$ cat src/rtl/axi_pkg.sv
// Shared types for the AXI read arbiter: FSM states, master index and AXI response codes.
package axi_pkg;

    typedef enum logic [1:0] {
        ST_IDLE = 2'd0,
        ST_ADDR = 2'd1,
        ST_DATA = 2'd2
    } arb_state_t;

    typedef logic mst_idx_t;

    localparam mst_idx_t MST_M0 = 1'b0;
    localparam mst_idx_t MST_M1 = 1'b1;

    localparam logic [1:0] RESP_OKAY   = 2'b00;
    localparam logic [1:0] RESP_EXOKAY = 2'b01;
    localparam logic [1:0] RESP_SLVERR = 2'b10;
    localparam logic [1:0] RESP_DECERR = 2'b11;

endpackage

$ cat src/rtl/axi_rr_pick.sv
// Grant decision between the IFU (m0) and LSU (m1) read requests.
// Round-robin by default; ARB_FIXED_PRIO_EN makes m1 win every simultaneous request.
module axi_rr_pick
    import axi_pkg::*;
(
    input  logic [1:0] i_req,
    input  logic       i_last,
    output logic       o_grant
);

`ifdef ARB_FIXED_PRIO_EN
    logic w_unused_last;
    assign w_unused_last = i_last;

    always_comb begin
        o_grant = MST_M0;
        if (i_req[1]) begin
            o_grant = MST_M1;
        end
    end
`else
    always_comb begin
        o_grant = MST_M0;
        if (i_req == 2'b11) begin
            o_grant = (i_last == MST_M0) ? MST_M1 : MST_M0;
        end else if (i_req[1]) begin
            o_grant = MST_M1;
        end
    end
`endif

endmodule

$ cat src/rtl/axi_rd_arb.sv
// Two-master AXI read arbiter in front of a single memory slave; m1 write channels pass straight through.
// Build option: ARB_FIXED_PRIO_EN (m1 wins simultaneous read requests).
//
// state   | meaning
// ST_IDLE | no grant held; arbitrate pending read requests
// ST_ADDR | granted master's AR forwarded to the slave
// ST_DATA | slave R beats routed to the granted master and counted down
module axi_rd_arb
    import axi_pkg::*;
#(
    parameter int ADDR_W = 32,
    parameter int DATA_W = 64,
    parameter int ID_W   = 4
)
(
    input  logic                clock,
    input  logic                reset,

    input  logic [ID_W-1:0]     m0_arid,
    input  logic [7:0]          m0_arlen,
    input  logic [2:0]          m0_arsize,
    input  logic [1:0]          m0_arburst,
    input  logic [ADDR_W-1:0]   m0_araddr,
    input  logic                m0_arvalid,
    output logic                m0_arready,
    output logic [DATA_W-1:0]   m0_rdata,
    output logic [1:0]          m0_rresp,
    output logic                m0_rvalid,
    output logic                m0_rlast,
    output logic [ID_W-1:0]     m0_rid,
    input  logic                m0_rready,

    input  logic [ID_W-1:0]     m1_arid,
    input  logic [7:0]          m1_arlen,
    input  logic [2:0]          m1_arsize,
    input  logic [1:0]          m1_arburst,
    input  logic [ADDR_W-1:0]   m1_araddr,
    input  logic                m1_arvalid,
    output logic                m1_arready,
    output logic [DATA_W-1:0]   m1_rdata,
    output logic [1:0]          m1_rresp,
    output logic                m1_rvalid,
    output logic                m1_rlast,
    output logic [ID_W-1:0]     m1_rid,
    input  logic                m1_rready,

    input  logic [ID_W-1:0]     m1_awid,
    input  logic [ADDR_W-1:0]   m1_awaddr,
    input  logic [7:0]          m1_awlen,
    input  logic [2:0]          m1_awsize,
    input  logic [1:0]          m1_awburst,
    input  logic                m1_awvalid,
    output logic                m1_awready,
    input  logic [DATA_W-1:0]   m1_wdata,
    input  logic [DATA_W/8-1:0] m1_wstrb,
    input  logic                m1_wlast,
    input  logic                m1_wvalid,
    output logic                m1_wready,
    output logic [ID_W-1:0]     m1_bid,
    output logic [1:0]          m1_bresp,
    output logic                m1_bvalid,
    input  logic                m1_bready,

    output logic [ID_W-1:0]     s_arid,
    output logic [7:0]          s_arlen,
    output logic [2:0]          s_arsize,
    output logic [1:0]          s_arburst,
    output logic [ADDR_W-1:0]   s_araddr,
    output logic                s_arvalid,
    input  logic                s_arready,
    input  logic [DATA_W-1:0]   s_rdata,
    input  logic [1:0]          s_rresp,
    input  logic                s_rvalid,
    input  logic                s_rlast,
    input  logic [ID_W-1:0]     s_rid,
    output logic                s_rready,

    output logic [ID_W-1:0]     s_awid,
    output logic [ADDR_W-1:0]   s_awaddr,
    output logic [7:0]          s_awlen,
    output logic [2:0]          s_awsize,
    output logic [1:0]          s_awburst,
    output logic                s_awvalid,
    input  logic                s_awready,
    output logic [DATA_W-1:0]   s_wdata,
    output logic [DATA_W/8-1:0] s_wstrb,
    output logic                s_wlast,
    output logic                s_wvalid,
    input  logic                s_wready,
    input  logic [ID_W-1:0]     s_bid,
    input  logic [1:0]          s_bresp,
    input  logic                s_bvalid,
    output logic                s_bready
);

    arb_state_t r_state;
    arb_state_t w_state_nxt;
    logic       r_grant;
    logic       r_last_grant;
    logic       r_granted_once;
    logic       r_wr_out;
    logic [7:0] r_beat_cnt;

    logic [1:0] w_req;
    logic       w_pick;
    logic       w_rr_last;
    logic       w_gnt_arvalid;
    logic       w_gnt_rready;
    logic       w_ar_hs;
    logic       w_r_hs;
    logic       w_last_beat;
    logic       w_unused_rlast;

    // The slave's rlast is unreliable; the beat counter alone ends a burst.
    assign w_unused_rlast = s_rlast;

    assign w_req = {m1_arvalid & ~r_wr_out, m0_arvalid};

    // Until the first grant after reset, pretend m1 went last so m0 wins a tie.
    assign w_rr_last = r_granted_once ? r_last_grant : MST_M1;

    axi_rr_pick u_pick (
        .i_req   (w_req),
        .i_last  (w_rr_last),
        .o_grant (w_pick)
    );

    assign w_gnt_arvalid = (r_grant == MST_M1) ? m1_arvalid : m0_arvalid;
    assign w_gnt_rready  = (r_grant == MST_M1) ? m1_rready  : m0_rready;
    assign w_ar_hs       = s_arvalid & s_arready;
    assign w_r_hs        = s_rvalid & s_rready;
    assign w_last_beat   = (r_beat_cnt == 8'd0);

    assign s_arid    = (r_grant == MST_M1) ? m1_arid    : m0_arid;
    assign s_arlen   = (r_grant == MST_M1) ? m1_arlen   : m0_arlen;
    assign s_arsize  = (r_grant == MST_M1) ? m1_arsize  : m0_arsize;
    assign s_arburst = (r_grant == MST_M1) ? m1_arburst : m0_arburst;
    assign s_araddr  = (r_grant == MST_M1) ? m1_araddr  : m0_araddr;

    assign m0_rdata = s_rdata;
    assign m0_rresp = s_rresp;
    assign m0_rid   = s_rid;
    assign m1_rdata = s_rdata;
    assign m1_rresp = s_rresp;
    assign m1_rid   = s_rid;

    always_comb begin
        w_state_nxt = r_state;
        case (r_state)
            ST_IDLE: begin
                if (|w_req) begin
                    w_state_nxt = ST_ADDR;
                end
            end
            ST_ADDR: begin
                if (!w_gnt_arvalid) begin
                    w_state_nxt = ST_IDLE;
                end else if (s_arready) begin
                    w_state_nxt = ST_DATA;
                end
            end
            ST_DATA: begin
                if (w_r_hs && w_last_beat) begin
                    w_state_nxt = ST_IDLE;
                end
            end
            default: w_state_nxt = ST_IDLE;
        endcase
    end

    always_comb begin
        s_arvalid  = 1'b0;
        m0_arready = 1'b0;
        m1_arready = 1'b0;
        s_rready   = 1'b0;
        m0_rvalid  = 1'b0;
        m1_rvalid  = 1'b0;
        m0_rlast   = 1'b0;
        m1_rlast   = 1'b0;
        if (r_state == ST_ADDR) begin
            s_arvalid = w_gnt_arvalid;
            if (r_grant == MST_M1) begin
                m1_arready = s_arready;
            end else begin
                m0_arready = s_arready;
            end
        end
        if (r_state == ST_DATA) begin
            s_rready = w_gnt_rready;
            if (r_grant == MST_M1) begin
                m1_rvalid = s_rvalid;
                m1_rlast  = w_last_beat;
            end else begin
                m0_rvalid = s_rvalid;
                m0_rlast  = w_last_beat;
            end
        end
    end

    always_ff @(posedge clock or negedge reset) begin
        if (!reset) begin
            r_state        <= ST_IDLE;
            r_grant        <= MST_M0;
            r_last_grant   <= MST_M0;
            r_granted_once <= 1'b0;
            r_beat_cnt     <= 8'd0;
        end else begin
            r_state <= w_state_nxt;
            if ((r_state == ST_IDLE) && (|w_req)) begin
                r_grant        <= w_pick;
                r_last_grant   <= w_pick;
                r_granted_once <= 1'b1;
            end
            if ((r_state == ST_ADDR) && w_ar_hs) begin
                r_beat_cnt <= s_arlen;
            end else if ((r_state == ST_DATA) && w_r_hs && !w_last_beat) begin
                r_beat_cnt <= r_beat_cnt - 8'd1;
            end
        end
    end

    // A new AW wins over a coincident B so the flag covers the newer write.
    always_ff @(posedge clock or negedge reset) begin
        if (!reset) begin
            r_wr_out <= 1'b0;
        end else if (s_awvalid && s_awready) begin
            r_wr_out <= 1'b1;
        end else if (s_bvalid && s_bready) begin
            r_wr_out <= 1'b0;
        end
    end

    assign s_awid     = m1_awid;
    assign s_awaddr   = m1_awaddr;
    assign s_awlen    = m1_awlen;
    assign s_awsize   = m1_awsize;
    assign s_awburst  = m1_awburst;
    assign s_awvalid  = m1_awvalid;
    assign m1_awready = s_awready;
    assign s_wdata    = m1_wdata;
    assign s_wstrb    = m1_wstrb;
    assign s_wlast    = m1_wlast;
    assign s_wvalid   = m1_wvalid;
    assign m1_wready  = s_wready;
    assign m1_bid     = s_bid;
    assign m1_bresp   = s_bresp;
    assign m1_bvalid  = s_bvalid;
    assign s_bready   = m1_bready;

endmodule

$ cat config.mk
export PLATFORM = ihp-sg13g2
export DESIGN_NAME = axi_rd_arb
export DESIGN_NICKNAME = d
export VERILOG_FILES = /design/src/rtl/axi_pkg.sv /design/src/rtl/axi_rr_pick.sv /design/src/rtl/axi_rd_arb.sv
export SDC_FILE = /design/constraint.sdc
export NUM_CORES = 1
export LEC_CHECK = 0
export BUFFER_PORTS_ARGS = -buffer_cell sg13g2_buf_2
export CAP_MARGIN = 20
export CORE_AREA = 18 18 199 202
export DETAILED_ROUTE_END_ITERATION = 12
export DIE_AREA = 0 0 217 220
export PLACE_DENSITY = 0.54
export SETUP_SLACK_MARGIN = 0.1
export SYNTH_ARGS = -nofsm -noshare
export SYNTH_HDL_FRONTEND = slang
export SYNTH_SLANG_ARGS = --single-unit
$ cat constraint.sdc
create_clock -name clock -period 1.38 [get_ports clock]
set_clock_uncertainty 0.1 [all_clocks]
set_input_delay 0.276 -clock clock [delete_from_list [all_inputs] [get_ports clock]]
set_output_delay 0.276 -clock clock [all_outputs]
set_load 0.01 [all_outputs]
==> key figures, run 1 <==
Floorplanning
  • Tap cells: 0
  • DIE WIDTH: 217 um
  • Top Ports: 642
  • CORE AREA: 0.0327 mm^2
  • Die area: 0.0477 mm^2
  • Initial Util: 13.4%
  • Num rows: 48
  • Die Y: 220 um

Drt
  • WL per Instance: 49.1 um
  • DR iter-0 viols: 125
  • Metal3 routed WL: 8.46 mm
  • Post-route DRC: 0
  • Drt pass-1 iters: 4
  • Via count: 2,203
  • Drt total wl: 16.6 mm
  • Antenna-violating nets left: 0
  • Metal2 Wirelength: 6.59 mm
  • Vias per cell: 6.50
  • Metal4 wire len: 1.27 mm

Yosys
  • Post-synthesis sequential area ratio: 14.5%
  • Synthesized area: 0.00438 mm^2
  • Top cell type's share of synthesized area: 46.0%
  • Ys flop type: dfrbpq_1
  • Netlist cell types: 28
  • Most area-consuming cells after synthesis: buf_1, mux2_1, dfrbpq_1
  • Most frequent cell after synthesis: buf_1
  • Mapped Cells: 422
  • Synth area leader: buf_1
  • Most instantiated cells after synthesis: buf_1, mux2_1, dfrbpq_1, a21oi_1, inv_1
  • Yosys reg bits: 13
  • Syn_area_per_cell: 10.4 um^2
  • Mapped Nets: 733
  • Yosys warning count: 1

Clock network
  • Worst-Skew Late Latency: 0.13 ns
  • Clock Path Buffers: 2
  • Worst-path clk slew: 0.03 ns
  • Clk sink count: 13
  • Number of CTS-inserted buffers: 3
  • Cts hold-fix bufs: 0
  • Root buffer cell: buf_8
  • CTS H-tree lvls: 1
  • TritonCTS clock tree: done

Flow run
  • Max Cap Viol: 0

Timing
  • Setup ws final: 0.141 ns
  • Minimum clock period after layout: 1.24 ns
  • Relative slew slack: 92.8%
  • Hold Slack: 0.187 ns
  • Final worst-path cycle share: 89.8%
  • # setup viols final: 0
  • Max-fanout violation count: 0
  • Total Neg Setup Slack: 0 ns
  • Max-slew violations: 0
  • Fmax: 807 MHz
  • RSZ-0062 raised after global routing: true
  • Hold Fails Final Rpt: 0
  • Least-Margin Pin Slew: 0.181 ns

Placed design
  • Placed insts: 325
  • DPL Wire Length: 14.5 mm
  • Placer Congestion: 0.597
  • Pre-CTS worst setup slack: 0.0810 ns
  • # port buffers: 170

Power and ir drop
  • Pwr Density: 716 mW/mm^2
  • Max IR drop VDD: 9470 uV
  • Static leakage: 1800 nW
  • Power consumption: 0.00306 W

Cells and area
  • Multi-input logic area: 0.00164 mm^2
  • FF+latch area: 639 um^2
  • Fillcell total: 2,466
  • Final nets: 651
  • Share of cells above drive strength 1: 57.5%
  • Synth-to-layout area growth: -2.57%
  • Finished Layout Cells: 339
  • Ant. Diodes: 0

Critical path
  • R2r startpoint: r_beat_cnt[1]$_DFFE_PN0P_
  • Startpoint types: flip-flop
  • Crit. End Element: output port
  • Reg2reg setup slack: 0.17 ns
  • Slowest stage cell on the critical path: dfrbpq_2
  • Buf/Inv on CP: 2
  • Reg2reg end: r_beat_cnt[5]$_DFFE_PN0P_
  • Required time of the critical path: 1.00 ns
  • CP top delay family: flip-flops
  • Crit path max fanout: 6
  • Worst path cell trace: buf_1 -> mux2_2 -> and2_1 -> buf_2
  • WP data arrival: 0.86 ns
  • Slowest stage delay, CP: 0.23 ns
  • R2r worst-path depth: 5
  • CP Class: flip-flop to output port

Status
  • Outcome: finished clean

Worst hold path
  • Hold path cells: 1
  • Hold Crit Endpoint: r_granted_once$_DFFE_PN0P_
  • Hold_sp: r_granted_once$_DFFE_PN0P_
  • Hold Crit Class: flip-flop to flip-flop

GRT
  • GRT overflow: 0
  • Number of global-route vias before repair: 2,429
  • Initial antenna violation count: 0
  • Pin count of the biggest net entering global routing: 9
  • All-Layer GR Usage: 4.21%
  • Global-route wire length before repair: 21.8 mm
==> per-stage QoR <==
| step | cell area, um^2 | util [%] |
|---|---|---|
| floorplan | 4380 | - |
| global placement | 3990 | 12.2 |
| detailed placement | 3990 | 12.2 |
| CTS | 4140 | 12.7 |
| global route | 4270 | 13.0 |
| finish | 4270 | 13.0 |
==> cell families (layout without fill, tap and decap cells) <==
group / after synthesis / after routing / share of synthesized area [%]
compound gates: 21 / 21 / 4.84
mux: 55 / 55 / 22.8
simple gates: 42 / 42 / 9.40
buf+inv: 291 / 208 / 48.4
flops: 13 / 13 / 14.5
==> report_power, final <==
part	total, W	switching (W)	internal, W
Combinational	0.00197	0.000828	0.00114
Sequential	0.000836	0.000107	0.000729
Clock	0.000253	0.0000883	0.000163
==> worst max-delay path by stage <==
stage                              from                   endpoint  cells past startpoint
finish              r_grant$_DFFE_PN0P_                   s_rready                      4
floorplan           r_grant$_DFFE_PN0P_               s_araddr[25]                      5
global placement             m0_arvalid  r_beat_cnt[2]$_DFFE_PN0P_                      4
CTS                 r_grant$_DFFE_PN0P_               s_araddr[25]                      4
global route        r_grant$_DFFE_PN0P_                s_araddr[5]                      4
detailed placement           m0_arvalid  r_beat_cnt[2]$_DFFE_PN0P_                      4
==> worst register-to-register path, delay by kind of cell (launching register included) <==
family / cells / stage delay (ns)
DFF: 1 / 0.20
and+or+nand+nor: 4 / 0.66
buffers and inverters: 1 / 0.14
==> sequential cells by signal (all words and copies together) (netlist names) <==
name            flops
r_state             2
r_wr_out            1
r_beat_cnt          8
r_grant             1
r_granted_once      1
==> routing by layer <==
layer | share of wire (%) | up-vias | GRT usage (%)
Metal5 | 1.9 | - | 0.260
Metal4 | 7.6 | 31 | 1.76
Metal3 | 51 | 140 | 8.08
Metal2 | 40 | 1102 | 6.69
Metal1 | - | 930 | -
==> layout by cell type (no fill, tap or decap), drive strengths merged <==
cell type	instances
nand4	2
dfrbpq	13
or2	1
nand3	2
buf	198
nand2	7
nand2b	1
nor3	3
a221oi	3
nor4	3
and3	3
mux2	55
a21o	1
nor2	8
or3	2
a22oi	1
a21oi	10
nor2b	4
and4	1
and2	5
inv	10
o21ai	6
==> repair_timing <==
item / 4_1_cts / 5_1_grt
setup buffers: 5 / 5
cloned: 0 / 0
resized for setup: 9 / 13
setup endpoints to repair: 42 / 44
pin swaps: 1 / 1
==> layout make-up <==
| class | instances | area share, % |
|---|---|---|
| clock inverter | 1 | 0.127 |
| clock buffer | 3 | 1.66 |
| multi-input combinational | 118 | 38.3 |
| inverter | 9 | 1.15 |
| sequential | 13 | 15.0 |
| timing repair buffer | 195 | 43.8 |
Note: power is estimated with default switching activity, not from simulation.
==> run 2: changes to the inputs <==
--- a/config.mk
+++ b/config.mk
@@ -5,11 +5,12 @@
 export SDC_FILE = /design/constraint.sdc
 export NUM_CORES = 1
 export LEC_CHECK = 0
+export ABC_AREA = 1
 export BUFFER_PORTS_ARGS = -buffer_cell sg13g2_buf_2
 export CAP_MARGIN = 20
-export CORE_AREA = 18 18 199 202
+export CORE_AREA = 18 18 200 203
 export DETAILED_ROUTE_END_ITERATION = 12
-export DIE_AREA = 0 0 217 220
+export DIE_AREA = 0 0 218 221
 export PLACE_DENSITY = 0.54
 export SETUP_SLACK_MARGIN = 0.1
 export SYNTH_ARGS = -nofsm -noshare
==> run 2 against run 1 <==
Net effect: final cell count rose by 12%; synthesized area rose by 0.95%; final area up 7.1%; synthesized cell count up 5.9%; sequential power fell by 5.1%; worst setup slack lost 0.13 ns; critical path type unchanged; largest cell class unchanged; largest power group unchanged; highest routed layer unchanged.
==> key figures, run 2 <==
Yosys
  • Yosys warning count: 1 (unchanged)
  • Synth area leader: buf_1
  • Most frequent cell after synthesis: buf_1
  • Mapped Cells: 447 (+5.9%)
  • Ys flop type: dfrbpq_1
  • Syn_area_per_cell: 9.90 um^2 (-4.7%)
  • Top cell type's share of synthesized area: 45.8% (-0.27 points)
  • Post-synthesis sequential area ratio: 14.4% (-0.14 points)
  • Most instantiated cells after synthesis: buf_1, mux2_1, nand2_1, inv_1
  • Netlist cell types: 23 (-18%)
  • Mapped Nets: 758 (+3.4%)
  • Most area-consuming cells after synthesis: buf_1, mux2_1, dfrbpq_1
  • Synthesized area: 0.00443 mm^2 (+0.95%)
  • Yosys reg bits: 13 (unchanged)

Power and ir drop
  • Share of power burned in combinational logic: 64.8% (+0.4 points)
  • Clock share of power: 8.7% (+0.4 points)
  • Net Sw Frac: 34.1% (+0.66 points)
  • Max IR drop VDD: 9680 uV (+2.2%)
  • Static leakage: 1790 nW (-0.27%)
  • Pwr Density: 654 mW/mm^2 (-8.7%)
  • Pint: 0.00197 W (-3.2%)
  • Sequential share of power: 26.5% (-0.8 points)
  • Sw power: 0.00102 W (-0.31%)

Timing
  • Relative slew slack: 94.0% (+1.2 points)
  • # setup viols final: 0 (unchanged)
  • Max-slew violations: 0 (unchanged)
  • Fmax: 729 MHz (-9.7%)
  • Minimum clock period after layout: 1.37 ns (+0.133 ns)
  • Hold Slack: 0.204 ns (+0.0171 ns)
  • Least-Margin Pin Slew: 0.150 ns (-0.0310 ns)
  • Final worst-path cycle share: 99.4% (+9.6 points)
  • RSZ-0062 raised after global routing: true
  • Max-fanout violation count: 0 (unchanged)
  • Hold Fails Final Rpt: 0 (unchanged)

Critical path
  • Crit path from: r_beat_cnt[1]$_DFFE_PN0P_
  • Crit. End Element: output port
  • Reg2reg setup slack: 0.07 ns (-0.10 ns)
  • Slowest stage delay, CP: 0.18 ns (-0.05 ns)
  • Required time of the critical path: 1.00 ns (about the same)
  • Startpoint types: flip-flop
  • R2r startpoint: r_beat_cnt[1]$_DFFE_PN0P_
  • WP data arrival: 1.00 ns (+0.14 ns)
  • Slowest stage cell on the critical path: dfrbpq_2
  • Crit path max fanout: 2 (-4)
  • Worst path cell trace: nor2_2 -> nand3_1 -> nor3_2 -> nand3_1 -> buf_1 -> nor3_2 -> buf_2
  • CP Class: flip-flop to output port
  • Reg2reg end: r_beat_cnt[0]$_DFFE_PN0P_
  • R2r worst-path depth: 10 (+5)

Drt
  • Drt pass-1 iters: 4 (unchanged)
  • Highest Signal Layer: Metal5
  • Drt total wl: 18.5 mm (+11%)
  • WL per Instance: 48.8 um (-0.66%)
  • Vias per cell: 6.01 (-7.5%)
  • Antenna-violating nets left: 0 (unchanged)
  • Post-route DRC: 0 (unchanged)
  • Metal4 wire len: 904 um (-29%)
  • Via count: 2,285 (+3.7%)
  • Metal2 Wirelength: 8.31 mm (+26%)
  • DR iter-0 viols: 72 (-42%)
  • Metal3 routed WL: 8.88 mm (+4.9%)

Cells and area
  • Biggest regs: r_beat_cnt: 8 flops, r_state: 2 flops
  • Most frequent cells in the layout: buf_2, mux2_1, buf_1
  • Ant. Diodes: 0 (unchanged)
  • Core Util, Final: 13.9% (+0.85 points)
  • Share of cells above drive strength 1: 55.3% (-2.3 points)
  • Final nets: 692 (+6.3%)
  • Synth-to-layout area growth: 3.32%
  • Most flops, register: r_beat_cnt
  • Multi-input logic area: 0.00167 mm^2 (+2.1%)
  • Leading cell type in the layout, fill and taps excluded: buf_2
  • FF+latch area: 642 um^2 (+0.57%)
  • Max reg flops: 8 (unchanged)
  • Fillcell total: 2,480 (+0.57%)

Clock network
  • Clock Path Buffers: 2 (unchanged)
  • Number of CTS-inserted buffers: 3 (unchanged)
  • Worst-Skew Late Latency: 0.13 ns (about the same)
  • Clk sink count: 13 (unchanged)
  • CTS H-tree lvls: 1 (unchanged)
  • Root buffer cell: buf_8
  • Worst-path clk slew: 0.03 ns (about the same)
  • TritonCTS clock tree: done
  • Cts hold-fix bufs: 0 (unchanged)

Floorplanning
  • Num rows: 48 (unchanged)
  • Initial Util: 13.4% (+0.056 points)
  • Die area: 0.0482 mm^2 (+0.92%)
  • Die Y: 221 um (+0.45%)
  • Tap cells: 0 (unchanged)
  • Top Ports: 642 (unchanged)
  • DIE WIDTH: 218 um (+0.46%)
  • CORE AREA: 0.0329 mm^2 (+0.53%)

Placed design
  • DPL Wire Length: 16.7 mm (+15%)
  • # port buffers: 170 (unchanged)
  • Placer Congestion: 0.575 (-3.7%)

GRT
  • Global-route wire length before repair: 23.5 mm (+7.9%)
  • Pin count of the biggest net entering global routing: 9 (unchanged)
  • All-Layer GR Usage: 4.66% (+0.45 points)
  • Number of global-route vias before repair: 2,446 (+0.70%)
  • Initial antenna violation count: 0 (unchanged)
  • GRT overflow: 0 (unchanged)

Worst hold path
  • Hold Crit Endpoint: r_granted_once$_DFFE_PN0P_
  • Hold_sp: r_granted_once$_DFFE_PN0P_
  • Hold Crit Class: flip-flop to flip-flop
  • Hold path cells: 2 (+1)

Flow run
  • Max Cap Viol: 0 (unchanged)

Status
  • Outcome: finished clean
## run 2: cell types whose count changed after synthesis, moves of 5 or more
cell,delta
and2_1,-5
inv_1,+11
mux2_1,-7
nand2_1,+16
nand3_1,+5
o21ai_1,+7
## run 2: cells by family (layout without fill, tap and decap cells)
family,after synthesis,count (layout),synth area share (%)
buffers and inverters,302,235,49.1
AOI/OAI and AO/OA,23,23,4.80
xor gates and xnor gates,3,3,0.984
and+or+nand+nor,59,59,11.5
DFF,13,13,14.4
muxes,47,47,19.3
## run 2: how the worst max path moves through the flow
stage,slack [ns],endpoint
after floorplan,0.08,m0_rlast
after global placement,0.06,r_beat_cnt[1]$_DFFE_PN0P_
after detailed placement,0.07,r_beat_cnt[4]$_DFFE_PN0P_
after CTS,-0.002,m1_rlast
after global routing,-0.08,m0_rlast
final,0.008,m0_rlast
## run 2: stage by stage
step           setup TNS, ns  total power (W)  area, um^2  setup slack [ns]  instances
2_1_floorplan              0          0.00201        4440            0.0779        447
3_3_place_gp               0          0.00252        4210            0.0590        359
3_5_place_dp               0          0.00253        4210            0.0710        359
4_1_cts             -0.00165          0.00289        4410          -0.00165        372
5_1_grt               -0.105          0.00318        4570           -0.0767        380
6_report                   0          0.00299        4570           0.00792        380
## run 2: critical path, delay by kind of cell (launching register included)
kind | cells | cell delay [ns]
buffers and inverters | 2 | 0.22
flip-flops | 1 | 0.18
AND/OR/NAND/NOR | 5 | 0.48
## run 2: what timing repair did
item	in CTS	in global routing
setup endpoints to repair	43	35
setup buffers	9	8
gates resized for setup	9	17
pin swaps	4	8
## run 2: final cells by class
class	instances	area share (%)
clock inverter	1	0.119
sequential	13	14.0
multi-input combinational	132	36.5
timing repair buffer	211	45.3
clock buffer	3	1.55
inverter	20	2.42
## run 2: power by group through the flow
stage	registers (W)	clock network [W]	logic [W]
floorplan	0.000779	0	0.00123
global placement	0.000805	0	0.00172
detailed placement	0.000806	0	0.00172
CTS	0.000789	0.000265	0.00184
global route	0.000804	0.000276	0.00210
finish	0.000793	0.000259	0.00194
## run 2: routing by layer
metal / track usage [%] / up-vias
Metal4: 1.24 / 12
Metal3: 8.13 / 144
Metal5: 0.438 / -
Metal2: 8.99 / 1116
Metal1: - / 1013
==> run 3: changes to the inputs <==
--- a/config.mk
+++ b/config.mk
@@ -11,6 +11,7 @@
 export CORE_AREA = 18 18 200 203
 export DETAILED_ROUTE_END_ITERATION = 12
 export DIE_AREA = 0 0 218 221
+export MAX_ROUTING_LAYER = Metal4
 export PLACE_DENSITY = 0.54
 export SETUP_SLACK_MARGIN = 0.1
 export SYNTH_ARGS = -nofsm -noshare
==> run 3 against run 2 <==
Net effect: non-clock buffer count unchanged; wire length increased by 0.43%; final area unchanged; die area unchanged; critical endpoint unchanged; largest cell class unchanged.
==> key figures, run 3 (synthesis gave the netlist of run 2 again) <==
Clock network
  • TritonCTS clock tree: done
  • Clk sink count: 13 (unchanged)
  • Cts hold-fix bufs: 0 (unchanged)
  • Root buffer cell: buf_8
  • CTS H-tree lvls: 1 (unchanged)
  • Worst-Skew Late Latency: 0.13 ns (about the same)
  • Worst-path clk slew: 0.03 ns (about the same)
  • Number of CTS-inserted buffers: 3 (unchanged)
  • Clock Path Buffers: 2 (unchanged)

Drt
  • Drt pass-1 iters: 4 (unchanged)
  • Antenna-violating nets left: 0 (unchanged)
  • Drt total wl: 18.6 mm (+0.43%)
  • Post-route DRC: 0 (unchanged)
  • Via count: 2,270 (-0.66%)
  • Metal3 routed WL: 9.43 mm (+6.2%)
  • Metal4 wire len: 953 um (+5.4%)
  • Vias per cell: 5.97 (-0.66%)
  • DR iter-0 viols: 69 (-4.2%)
  • Metal2 Wirelength: 8.23 mm (-0.95%)
  • WL per Instance: 49.0 um (+0.43%)

Cells and area
  • Share of cells above drive strength 1: 55.3% (unchanged)
  • Leading cell type in the layout, fill and taps excluded: buf_2
  • Biggest regs: r_beat_cnt: 8 flops, r_state: 2 flops
  • Fillcell total: 2,480 (unchanged)
  • Max reg flops: 8 (unchanged)
  • Final nets: 692 (unchanged)
  • Final Cell Area: 0.00457 mm^2 (unchanged)
  • Most flops, register: r_beat_cnt
  • Ant. Diodes: 0 (unchanged)
  • Most frequent cells in the layout: buf_2, mux2_1, buf_1
  • Core Util, Final: 13.9% (unchanged)
  • Synth-to-layout area growth: 3.32% (unchanged)

Critical path
  • WP data arrival: 1.00 ns (about the same)
  • Crit. End Element: output port
  • CP Class: flip-flop to output port
  • Required time of the critical path: 1.00 ns (about the same)
  • Crit path max fanout: 2 (unchanged)
  • Startpoint types: flip-flop

Timing
  • Fmax: 729 MHz (about the same)
  • Hold Fails Final Rpt: 0 (unchanged)
  • Minimum clock period after layout: 1.37 ns (-0.000102 ns)
  • # setup viols final: 0 (unchanged)
  • Relative slew slack: 94.0% (about the same)
  • RSZ-0062 raised after global routing: true
  • Total Neg Setup Slack: 0 ns (unchanged)
  • Max-fanout violation count: 0 (unchanged)
  • Least-Margin Pin Slew: 0.150 ns (-0.000198 ns)
  • Final worst-path cycle share: 99.4% (about the same)
  • Max-slew violations: 0 (unchanged)

GRT
  • Initial antenna violation count: 0 (unchanged)
  • All-Layer GR Usage: 6.54% (+1.9 points)
  • GRT overflow: 0 (unchanged)
  • Global-route wire length before repair: 23.9 mm (+1.6%)
  • Pin count of the biggest net entering global routing: 9 (unchanged)
  • Number of global-route vias before repair: 2,439 (-0.29%)

Power and ir drop
  • Share of power burned in combinational logic: 64.8% (about the same)
  • Pint: 0.00197 W (about the same)
  • Net Sw Frac: 34.1% (+0.035 points)
  • Sequential share of power: 26.5% (about the same)
  • Pwr Density: 654 mW/mm^2 (about the same)
  • Max IR drop VDD: 9670 uV (about the same)
  • Static leakage: 1790 nW (unchanged)
  • Sw power: 0.00102 W (+0.16%)
  • Clock share of power: 8.7% (about the same)

Flow run
  • Max Cap Viol: 0 (unchanged)

Floorplanning
  • Initial Util: 13.4% (unchanged)
  • CORE AREA: 0.0329 mm^2 (unchanged)
  • Top Ports: 642 (unchanged)
  • Die area: 0.0482 mm^2 (unchanged)
  • Num rows: 48 (unchanged)
  • Tap cells: 0 (unchanged)
  • Die Y: 221 um (unchanged)
  • DIE WIDTH: 218 um (unchanged)

Placed design
  • Placer Congestion: 0.718 (+25%)
  • DP Area: 0.00421 mm^2 (unchanged)
  • DPL Wire Length: 16.7 mm (unchanged)
  • # port buffers: 170 (unchanged)

Worst hold path
  • Hold Crit Class: flip-flop to flip-flop

Status
  • Outcome: finished clean
[run 3: cell counts in the layout (fill, tap and decap cells not counted)]
No cell type changed its count.
[run 3: power groups by stage]
stage | registers (W) | logic [W] | clock network, W
after detailed placement | 0.000806 | 0.00172 | 0
after global placement | 0.000805 | 0.00172 | 0
final | 0.000792 | 0.00194 | 0.000259
after floorplan | 0.000779 | 0.00123 | 0
after global routing | 0.000804 | 0.00210 | 0.000275
after CTS | 0.000789 | 0.00184 | 0.000265
[run 3: timing repair]
item	4_1_cts	5_1_grt
pin swaps	4	8
endpoints found under the setup margin	43	35
resized for setup	9	17
setup buffers	9	8
hold endpoints to repair	0	0
gates cloned	0	0
[run 3: metrics by stage]
step           hold slack (ns)  instances  power (W)  setup slack (ns)
5_1_grt                  0.224        380    0.00318           -0.0766
3_5_place_dp             0.191        359    0.00253            0.0710
2_1_floorplan            0.172        447    0.00201            0.0779
3_3_place_gp             0.188        359    0.00252            0.0590
4_1_cts                  0.201        372    0.00289          -0.00165
6_report                 0.198        380    0.00299           0.00802
[run 3: final timing paths]
check                           depth (start not counted)  slack, ns                  startpoint                    endpoint
max in group asynchronous                               2       0.69                       reset   r_beat_cnt[2]$_DFFE_PN0P_
worst max register to register                         10       0.06   r_beat_cnt[1]$_DFFE_PN0P_   r_beat_cnt[0]$_DFFE_PN0P_
worst min register to register                          2       0.20  r_granted_once$_DFFE_PN0P_  r_granted_once$_DFFE_PN0P_
worst min-delay path                                    2       0.20  r_granted_once$_DFFE_PN0P_  r_granted_once$_DFFE_PN0P_
min in group asynchronous                               1       0.30                       reset      r_state[1]$_DFFE_PN0P_
worst max-delay path                                    7      0.008   r_beat_cnt[1]$_DFFE_PN0P_                    m0_rlast
[run 3: worst max-delay path, cell delays in order, from the launching register on]
cell	delay, ns
dfrbpq_2	0.18
nor2_2	0.07
nand3_1	0.11
nor3_2	0.10
nand3_1	0.12
buf_1	0.11
nor3_2	0.08
buf_2	0.11
[run 3: area by class of cell]
type                       count  area, um^2  share of cell area (%)
sequential                    13         642                    14.0
clock inverter                 1        5.44                   0.119
multi-input combinational    132        1670                    36.5
timing repair buffer         211        2070                    45.3
clock buffer                   3        70.8                    1.55
inverter                      20         111                    2.42
[run 3: routing by layer]
layer   vias up  part of all wire, %  track usage, %
Metal5        -                    0               -
Metal4        0                  5.1            1.31
Metal1     1013                    -               -
Metal2     1121                   44            8.91
Metal3      136                   51            8.73
